`src/rtl/boot_loader_if.sv`:
```
// boot_loader_if: boot ROM read port and main RAM write port driven by the boot copy sequencer.
interface boot_loader_if #(
  parameter int RAM_AW = 12
);
  logic              rom_cs;
  logic              rom_we;
  logic [3:0]        rom_addr;
  logic [15:0]       rom_data;
  logic              ram_cs;
  logic              ram_we;
  logic [RAM_AW-1:0] ram_addr;
  logic [15:0]       ram_wdata;
  logic              ram_ready;

  modport master (
    output rom_cs, rom_we, rom_addr,
    input  rom_data,
    output ram_cs, ram_we, ram_addr, ram_wdata,
    input  ram_ready
  );

  modport slave (
    input  rom_cs, rom_we, rom_addr,
    output rom_data,
    input  ram_cs, ram_we, ram_addr, ram_wdata,
    output ram_ready
  );
endinterface

```
`src/rtl/boot_loader.sv`:
```
// boot_loader: copies WORDS boot ROM words into main RAM at BASE, keeps a
// 16-bit running checksum and holds the CPU in reset until the copy is done.
// Every output is a register; the next values are formed in one comb block.
module boot_loader #(
  parameter int WORDS      = 16,
  parameter int RAM_AW     = 12,
  parameter int BASE       = 0,
  parameter int AUTO_START = 1
) (
  input  logic          clk,
  input  logic          rst_n,
  input  logic          start,
  boot_loader_if.master bus,
  output logic          cpu_hold,
  output logic          busy,
  output logic          done,
  output logic [15:0]   checksum
);
  localparam logic [3:0]        LAST   = 4'(WORDS - 1);
  localparam logic [RAM_AW-1:0] BASE_A = RAM_AW'(BASE);

  typedef enum logic [2:0] {S_IDLE, S_READ, S_CAPT, S_WRITE, S_DONE} state_t;

  state_t            state, state_n;
  logic [3:0]        idx, idx_n;
  logic [15:0]       sum_n, wdata_n;
  logic              hold_n, busy_n, done_n;
  logic              rom_cs_n, ram_cs_n;
  logic [3:0]        rom_addr_n;
  logic [RAM_AW-1:0] ram_addr_n;

  // The ROM is only ever read.
  assign bus.rom_we = 1'b0;

  // State, index and all registered outputs; reset returns everything to idle values.
  always_ff @(posedge clk or negedge rst_n) begin
    if (!rst_n) begin
      state         <= S_IDLE;
      idx           <= '0;
      checksum      <= '0;
      cpu_hold      <= 1'b1;
      busy          <= 1'b0;
      done          <= 1'b0;
      bus.rom_cs    <= 1'b0;
      bus.rom_addr  <= '0;
      bus.ram_cs    <= 1'b0;
      bus.ram_we    <= 1'b0;
      bus.ram_addr  <= '0;
      bus.ram_wdata <= '0;
    end else begin
      state         <= state_n;
      idx           <= idx_n;
      checksum      <= sum_n;
      cpu_hold      <= hold_n;
      busy          <= busy_n;
      done          <= done_n;
      bus.rom_cs    <= rom_cs_n;
      bus.rom_addr  <= rom_addr_n;
      bus.ram_cs    <= ram_cs_n;
      bus.ram_we    <= ram_cs_n;
      bus.ram_addr  <= ram_addr_n;
      bus.ram_wdata <= wdata_n;
    end
  end

  // Next state and next register values; bus strobes are decoded from the next state.
  always_comb begin
    state_n = state;
    idx_n   = idx;
    sum_n   = checksum;
    wdata_n = bus.ram_wdata;
    hold_n  = cpu_hold;
    busy_n  = busy;
    done_n  = done;
    case (state)
      S_IDLE: begin
        if (AUTO_START != 0 || start) begin
          state_n = S_READ;
          idx_n   = '0;
          sum_n   = '0;
          busy_n  = 1'b1;
        end
      end
      S_READ: state_n = S_CAPT;
      S_CAPT: begin
        wdata_n = bus.rom_data;
        sum_n   = checksum + bus.rom_data;
        state_n = S_WRITE;
      end
      S_WRITE: begin
        if (bus.ram_ready) begin
          if (idx == LAST) begin
            state_n = S_DONE;
            busy_n  = 1'b0;
            done_n  = 1'b1;
            hold_n  = 1'b0;
          end else begin
            idx_n   = idx + 4'd1;
            state_n = S_READ;
          end
        end
      end
      S_DONE: begin
        if (start) begin
          state_n = S_READ;
          idx_n   = '0;
          sum_n   = '0;
          done_n  = 1'b0;
          hold_n  = 1'b1;
          busy_n  = 1'b1;
        end
      end
      default: state_n = S_IDLE;
    endcase
    rom_cs_n   = (state_n == S_READ) || (state_n == S_CAPT);
    ram_cs_n   = (state_n == S_WRITE);
    rom_addr_n = (state_n == S_READ) ? idx_n : bus.rom_addr;
    ram_addr_n = (state_n == S_WRITE) ? BASE_A + RAM_AW'(idx_n) : bus.ram_addr;
  end
endmodule

```
`src/flat_wrapper.sv`:
```
// flat-port wrapper written by rule: the top's interface ports become plain ports
module boot_loader_flat 
#(
  parameter int WORDS      = 16,
  parameter int RAM_AW     = 12,
  parameter int BASE       = 0,
  parameter int AUTO_START = 1
)
  (clk, rst_n, start, cpu_hold, busy, done, checksum, bus_rom_cs, bus_rom_we, bus_rom_addr, bus_rom_data, bus_ram_cs, bus_ram_we, bus_ram_addr, bus_ram_wdata, bus_ram_ready);
  boot_loader_if #(.RAM_AW(RAM_AW)) bus_i ();
  input  logic clk;
  input  logic rst_n;
  input  logic start;
  output logic cpu_hold;
  output logic busy;
  output logic done;
  output logic [15:0] checksum;
  output wire logic [$bits(bus_i.rom_cs)-1:0] bus_rom_cs;
  output wire logic [$bits(bus_i.rom_we)-1:0] bus_rom_we;
  output wire logic [$bits(bus_i.rom_addr)-1:0] bus_rom_addr;
  input wire logic [$bits(bus_i.rom_data)-1:0] bus_rom_data;
  output wire logic [$bits(bus_i.ram_cs)-1:0] bus_ram_cs;
  output wire logic [$bits(bus_i.ram_we)-1:0] bus_ram_we;
  output wire logic [$bits(bus_i.ram_addr)-1:0] bus_ram_addr;
  output wire logic [$bits(bus_i.ram_wdata)-1:0] bus_ram_wdata;
  input wire logic [$bits(bus_i.ram_ready)-1:0] bus_ram_ready;
  assign bus_rom_cs = bus_i.rom_cs;
  assign bus_rom_we = bus_i.rom_we;
  assign bus_rom_addr = bus_i.rom_addr;
  assign bus_i.rom_data = bus_rom_data;
  assign bus_ram_cs = bus_i.ram_cs;
  assign bus_ram_we = bus_i.ram_we;
  assign bus_ram_addr = bus_i.ram_addr;
  assign bus_ram_wdata = bus_i.ram_wdata;
  assign bus_i.ram_ready = bus_ram_ready;
  boot_loader #(.WORDS(WORDS), .RAM_AW(RAM_AW), .BASE(BASE), .AUTO_START(AUTO_START)) u_core (.clk(clk), .rst_n(rst_n), .start(start), .bus(bus_i), .cpu_hold(cpu_hold), .busy(busy), .done(done), .checksum(checksum));
endmodule
```
`config.mk`:
```
export PLATFORM = ihp-sg13g2
export DESIGN_NAME = boot_loader_flat
export DESIGN_NICKNAME = d
export VERILOG_FILES = /design/src/rtl/boot_loader_if.sv /design/src/rtl/boot_loader.sv /design/src/flat_wrapper.sv
export SDC_FILE = /design/constraint.sdc
export NUM_CORES = 1
export LEC_CHECK = 0
export BUFFER_PORTS_ARGS = -buffer_cell sg13g2_buf_2
export CORE_ASPECT_RATIO = 0.75
export CORE_MARGIN = 20
export CORE_UTILIZATION = 38
export DETAILED_ROUTE_END_ITERATION = 12
export GPL_ROUTABILITY_DRIVEN = 0
export PLACE_DENSITY = 0.63
export SLEW_MARGIN = 0
export SYNTH_ARGS = -nofsm -noshare
export SYNTH_HDL_FRONTEND = slang
export SYNTH_SLANG_ARGS = --single-unit
export TNS_END_PERCENT = 100
```
`constraint.sdc`:
```
create_clock -name clk -period 2.7 [get_ports clk]
set_clock_uncertainty 0.15 [all_clocks]
set_input_delay 0.27 -clock clk [delete_from_list [all_inputs] [get_ports clk]]
set_output_delay 0.27 -clock clk [all_outputs]
set_load 0.01 [all_outputs]
```
==> flow_summary.toml, run 1 <==
[status]
status = "completed"

[hold_path]
hold_path_depth = 2
hold_class = "in -> reg"

[cts]
cts_setup_buffers = 0
cts-root-buf = "buf_4"
post_cts_resized = 0
numCtsBuffers = 9
hold_buffers = 0
htreeDepth = 3
cts.clk_slew.worst_paths_ns = 0.05
clock-sinks = 52
clkLatencyLatePin_ns = 0.24
cts_tree = "built"
cts_buffer_depth = 2

[layout]
drive_above_1_share = 0.205
postLayoutCoreUtil = 0.451
diodes = 0
area_growth_pct = 15.0
fin_nets = 418

[drt]
vias_per_cell = 5.76
via_count = 2305
drc_errors = 0
route.detailed.wl_per_inst_microns = 25.5
drt_iter0_drc = 87
metal3_length_mm = 4.83
drtPass1Iterations = 4
wl_metal2_mm = 5.30
routed_wl_mm = 10.2
antenna_left = 0
wl_metal4_microns = 59

[setup_path]
cp.arrival_ns = 1.96
worstSetupEndpointType = "flop"
crit_path_max_fanout = 5
worstSetupStartpointType = "flop"
worstPathRequired_ns = 2.66
rrSetupSlack_ns = 0.70
worstSetupPathType = "reg -> reg"
r2r_cells = 10

[floorplan]
fp.coreArea_sq_um = 13300
well_tap_count = 0
fp.dieH_microns = 141
ios = 75
start_util = 0.392
std_cell_rows = 26
dieArea_sq_um = 24700
die_w_microns = 175

[logic_synthesis]
synth_top_area_frac = 0.490
yosysTopAreaCell = "dfrbpq_1"
synth_warnings = 1
synth_area_leaders = "dfrbpq_1, mux2_1, o21ai_1"
ys_ff_latch = 52
synth.most_common_cell = "dfrbpq_1"
avgSynthCellArea_sq_um = 16.6
ys_seq_area_frac = 0.490
synth_ff_type = "dfrbpq_1"
syn_area_sq_um = 5200
syn_inst = 314
synth_commonest_cells = "dfrbpq_1, o21ai_1, nand2_1"
ys_types = 35

[grt]
grt_pass1_vias = 2453
grt_pass1_wl_mm = 15.9
grt_max_degree = 9
grt.total_usage = 0.0571
antenna_found_initial = 0
gr-total-overflow = 0

[power]
ir_drop_mv = 9.38
p_leak_nw = 482
power.density_nw_per_um2 = 522

[placed_design]
dpl_worst_slack_ns = 0.618
dp_hpwl_mm = 8.11
io_buffers = 65

[job]
drv_cap = 0

[timing]
slew_headroom = 0.885
worstMarginPinSlew_ns = 0.288
hold_viol_final = 0
rsz0062_at_grt = "no"
finalWorstPathRequiredPeriod_ns = 2.00
finalSetupViolCount = 0
period_share = 0.741
setup_ws_ns = 0.699
drv_fanout = 0
fmax_ghz = 0.500
slew_viol_final = 0
setup_tns_ns = 0
registers in the layout, summed over array words and instances, names as in the netlist:
register              count
u_core.bus.ram_addr       4
u_core.bus.ram_cs         1
u_core.bus.ram_wdata     16
u_core.bus.rom_addr       4
u_core.bus.rom_cs         1
u_core.busy               1
u_core.checksum          16
u_core.cpu_hold           1
u_core.done               1
u_core.idx                4
u_core.state              3
worst paths after layout:
path	startpoint	to
max	u_core.checksum[1]$_DFFE_PN0P_	u_core.checksum[15]$_DFFE_PN0P_
min	bus_rom_data[14]	u_core.checksum[14]$_DFFE_PN0P_
max reg2reg	u_core.checksum[1]$_DFFE_PN0P_	u_core.checksum[15]$_DFFE_PN0P_
min reg2reg	u_core.bus.ram_wdata[5]$_DFFE_PN0P_	u_core.bus.ram_wdata[5]$_DFFE_PN0P_
max in group asynchronous	rst_n	u_core.checksum[0]$_DFFE_PN0P_
min in group asynchronous	rst_n	u_core.bus.rom_cs$_DFF_PN0_
metrics by stage:
stage	cells	hold slack, ns	power, W	instance area (sq um)
after floorplan	322	0.127	0.00242	5260
after global placement	387	0.130	0.00284	5820
after detailed placement	387	0.134	0.00286	5820
after CTS	400	0.0711	0.00316	5980
after global routing	400	0.0692	0.00332	5980
final	400	0.0847	0.00312	5980
routing by layer:
layer   GRT usage  part of all wire  vias to the layer above
Metal1          -                 -                     1267
Metal4          0            0.0058                        0
Metal5          0                 0                        -
Metal3     0.0973              0.47                       12
Metal2      0.136              0.52                     1026
worst max-delay path: stages (launching register included):
cell and delay (ns):
dfrbpq_1 0.23, a22oi_1 0.11, o21ai_1 0.20, a21oi_2 0.11, o21ai_1 0.16, a22oi_1 0.19
o21ai_1 0.22, a21o_1 0.17, a22oi_1 0.08, mux2_1 0.15, nand4_1 0.09
area by class of cell:
| type | count | area [sq um] |
|---|---|---|
| clock inverters | 4 | 21.8 |
| multi-input cells | 225 | 2390 |
| inverters | 18 | 98.0 |
| tie cells | 9 | 65.3 |
| repair buffers | 83 | 722 |
| fillers | 806 | 7280 |
| flip-flops and latches | 52 | 2550 |
| clock buffers | 9 | 131 |
logic make-up (layout without fill, tap and decap cells):
group / count (synthesis) / count (layout) / share of synthesized area
mux: 23 / 23 / 0.0803
buf+inv: 36 / 114 / 0.0485
simple gates: 113 / 113 / 0.199
other cells: 1 / 9 / 0.00140
xor+xnor: 15 / 15 / 0.0419
flops: 52 / 52 / 0.490
compound gates: 74 / 74 / 0.139
where the power goes:
group	switching, W	internal, W
sequential	0.000162	0.00149
combinational	0.000605	0.000564
clock	0.000169	0.000127
layout by cell type, fill, tap and decap left out, types with 2 or more instances in the layout:
cell,instances
or2_2,2
o21ai_1,38
nand2b_1,7
and2_1,11
xor2_1,3
nor3_1,4
inv_1,22
or2_1,4
dfrbpq_1,52
buf_2,66
tielo,9
a21oi_1,19
nor4_1,2
nand3_1,5
nand3b_1,6
and3_1,2
buf_4,9
or3_1,7
buf_1,17
nand2_1,28
nor2b_1,6
xnor2_1,12
a21o_1,8
a22oi_1,7
mux2_1,23
nor2_1,22
Power figures use the tool's default switching activity.
==> run 2, diff against run 1 <==
Clock period 2.7 ns to 2.1 ns, I/O delays scaled along.
==> run 2 against run 1 <==
Against the previous run: worst hold slack worse by 0.052 ns; first-iteration DRC count up 31%; total power up 29%; wire length up 4.8%; clock-buffer cell count unchanged; die area unchanged.
==> flow_summary.toml, run 2 (synthesis gave the netlist of run 1 again) <==
[floorplan]
ios = 75
fp.coreArea_sq_um = 13300
std_cell_rows = 26
dieArea_sq_um = 24700
fp.dieH_microns = 141
well_tap_count = 0
start_util = 0.392
die_w_microns = 175

[hold_path]
hold_path_end = "u_core.checksum[14]$_DFFE_PN0P_"
holdCritStartpoint = "bus_rom_data[14]"
hold_path_depth = 2
hold_class = "in -> reg"

[power]
ir_drop_mv = 5.03
pwr-share-comb = 0.378
internal-power_w = 0.00281
p_leak_nw = 480
power.switching_w = 0.00123
power.density_nw_per_um2 = 673
power.share.clock = 0.097
swShare = 0.304
seq_power_share = 0.525

[grt]
grt.total_usage = 0.0582
grt_max_degree = 9
antenna_found_initial = 0
gr-total-overflow = 0
grt_pass1_vias = 2526
grt_pass1_wl_mm = 16.3

[cts]
post_cts_resized = 0
cts.clk_slew.worst_paths_ns = 0.06
numCtsBuffers = 9
htreeDepth = 3
cts-root-buf = "buf_4"
cts_buffer_depth = 2
cts_tree = "built"
clock-sinks = 52
clkLatencyLatePin_ns = 0.24

[layout]
final_common_cell = "buf_2"
mostFrequentLayoutCells = "buf_2, dfrbpq_1, o21ai_1, nand2_1, mux2_1"
top_regs = "u_core.bus.ram_wdata x16, u_core.checksum x16"
diodes = 0
drive_above_1_share = 0.203
nFillCells = 828
area_growth_pct = 15.5
fin_nets = 422

[timing]
finalSetupViolCount = 0
slew_viol_final = 0
drv_fanout = 0
rsz0062_at_grt = "no"
worstMarginPinSlew_ns = 0.351
slew_headroom = 0.860
fmax_ghz = 0.513
holdWs_ns = 0.0323
hold_viol_final = 0
period_share = 0.929
finalWorstPathRequiredPeriod_ns = 1.95
setup_tns_ns = 0

[setup_path]
worstSetupEndpointType = "flop"
cp_slowest_cell = "dfrbpq_1"
r2r_cells = 10
rrSetupSlack_ns = 0.15
r2r_end = "u_core.checksum[15]$_DFFE_PN0P_"
crit_path_max_fanout = 6
crit_chain = "a22oi_1, o21ai_1, a21oi_2, o21ai_1, a22oi_1, o21ai_1, and3_1, a22oi_1, mux2_1, nand4_1"
worstSetupPathType = "reg -> reg"
reg2reg_from = "u_core.checksum[1]$_DFFE_PN0P_"
slowest_delay_ns = 0.23
cp.arrival_ns = 1.91
worstSetupStartpointType = "flop"
worstPathRequired_ns = 2.06

[placed_design]
io_buffers = 65
dp_hpwl_mm = 8.23

[status]
status = "completed"

[drt]
routed_wl_mm = 10.7
drc_errors = 0
via_count = 2403
drtPass1Iterations = 4
drt_iter0_drc = 114
vias_per_cell = 5.95
antenna_left = 0
route.detailed.wl_per_inst_microns = 26.4

[job]
drv_cap = 0
-- run 2: power by group through the flow --
stage | logic (W) | registers, W | clock network [W]
2_1_floorplan | 0.000940 | 0.00217 | 0
3_3_place_gp | 0.00152 | 0.00213 | 0
3_5_place_dp | 0.00153 | 0.00214 | 0
4_1_cts | 0.00154 | 0.00212 | 0.000411
5_1_grt | 0.00169 | 0.00216 | 0.000439
6_report | 0.00153 | 0.00212 | 0.000392
-- run 2: what timing repair did --
action | CTS | global route
endpoints found under the setup margin | 0 | 2
hold buffers | 0 | 0
endpoints found under the hold margin | 0 | 0
setup buffers | 0 | 2
-- run 2: final cells by class --
cell class                 instances  area, sq um  area share
clock inverter                     4         21.8     0.00363
multi-input combinational        225         2390       0.398
sequential                        52         2550       0.424
tie                                9         65.3      0.0109
timing repair buffer              87          751       0.125
clock buffer                       9          131      0.0218
inverter                          18         98.0      0.0163
-- run 2: how the worst max path moves through the flow --
stage | cells past startpoint | slack [ns] | endpoint | from
after detailed placement | 11 | 0.07 | u_core.checksum[15]$_DFFE_PN0P_ | bus_rom_data[1]
after CTS | 10 | 0.12 | u_core.checksum[15]$_DFFE_PN0P_ | u_core.checksum[0]$_DFFE_PN0P_
final | 10 | 0.15 | u_core.checksum[15]$_DFFE_PN0P_ | u_core.checksum[1]$_DFFE_PN0P_
after global placement | 11 | 0.13 | u_core.checksum[15]$_DFFE_PN0P_ | bus_rom_data[1]
after global routing | 10 | 0.02 | u_core.checksum[15]$_DFFE_PN0P_ | u_core.checksum[0]$_DFFE_PN0P_
after floorplan | 11 | 0.34 | u_core.checksum[15]$_DFFE_PN0P_ | u_core.checksum[1]$_DFFE_PN0P_
-- run 2: routing by layer --
| layer | up-vias | wire, microns | global-route usage |
|---|---|---|---|
| Metal1 | 1275 | - | - |
| Metal3 | 33 | 4880 | 0.0961 |
| Metal2 | 1095 | 5620 | 0.143 |
| Metal5 | - | 0 | 0 |
| Metal4 | 0 | 180 | 0 |
-- run 2: critical path: cells and delay by family (launching register included) --
family,cells,cell delay [ns]
AOI/OAI and AO/OA,7,0.99
DFF,1,0.23
muxes,1,0.15
and+or+nand+nor,2,0.30
-- run 2: metrics by stage --
stage | util | setup slack [ns] | cell area [sq um] | instances | power, W
final | 0.453 | 0.149 | 6010 | 404 | 0.00404
after global routing | 0.453 | 0.0153 | 6010 | 404 | 0.00429
after CTS | 0.452 | 0.117 | 5990 | 402 | 0.00408
after detailed placement | 0.440 | 0.0745 | 5840 | 389 | 0.00368
after global placement | 0.440 | 0.134 | 5840 | 389 | 0.00365
after floorplan | - | 0.336 | 5260 | 322 | 0.00311
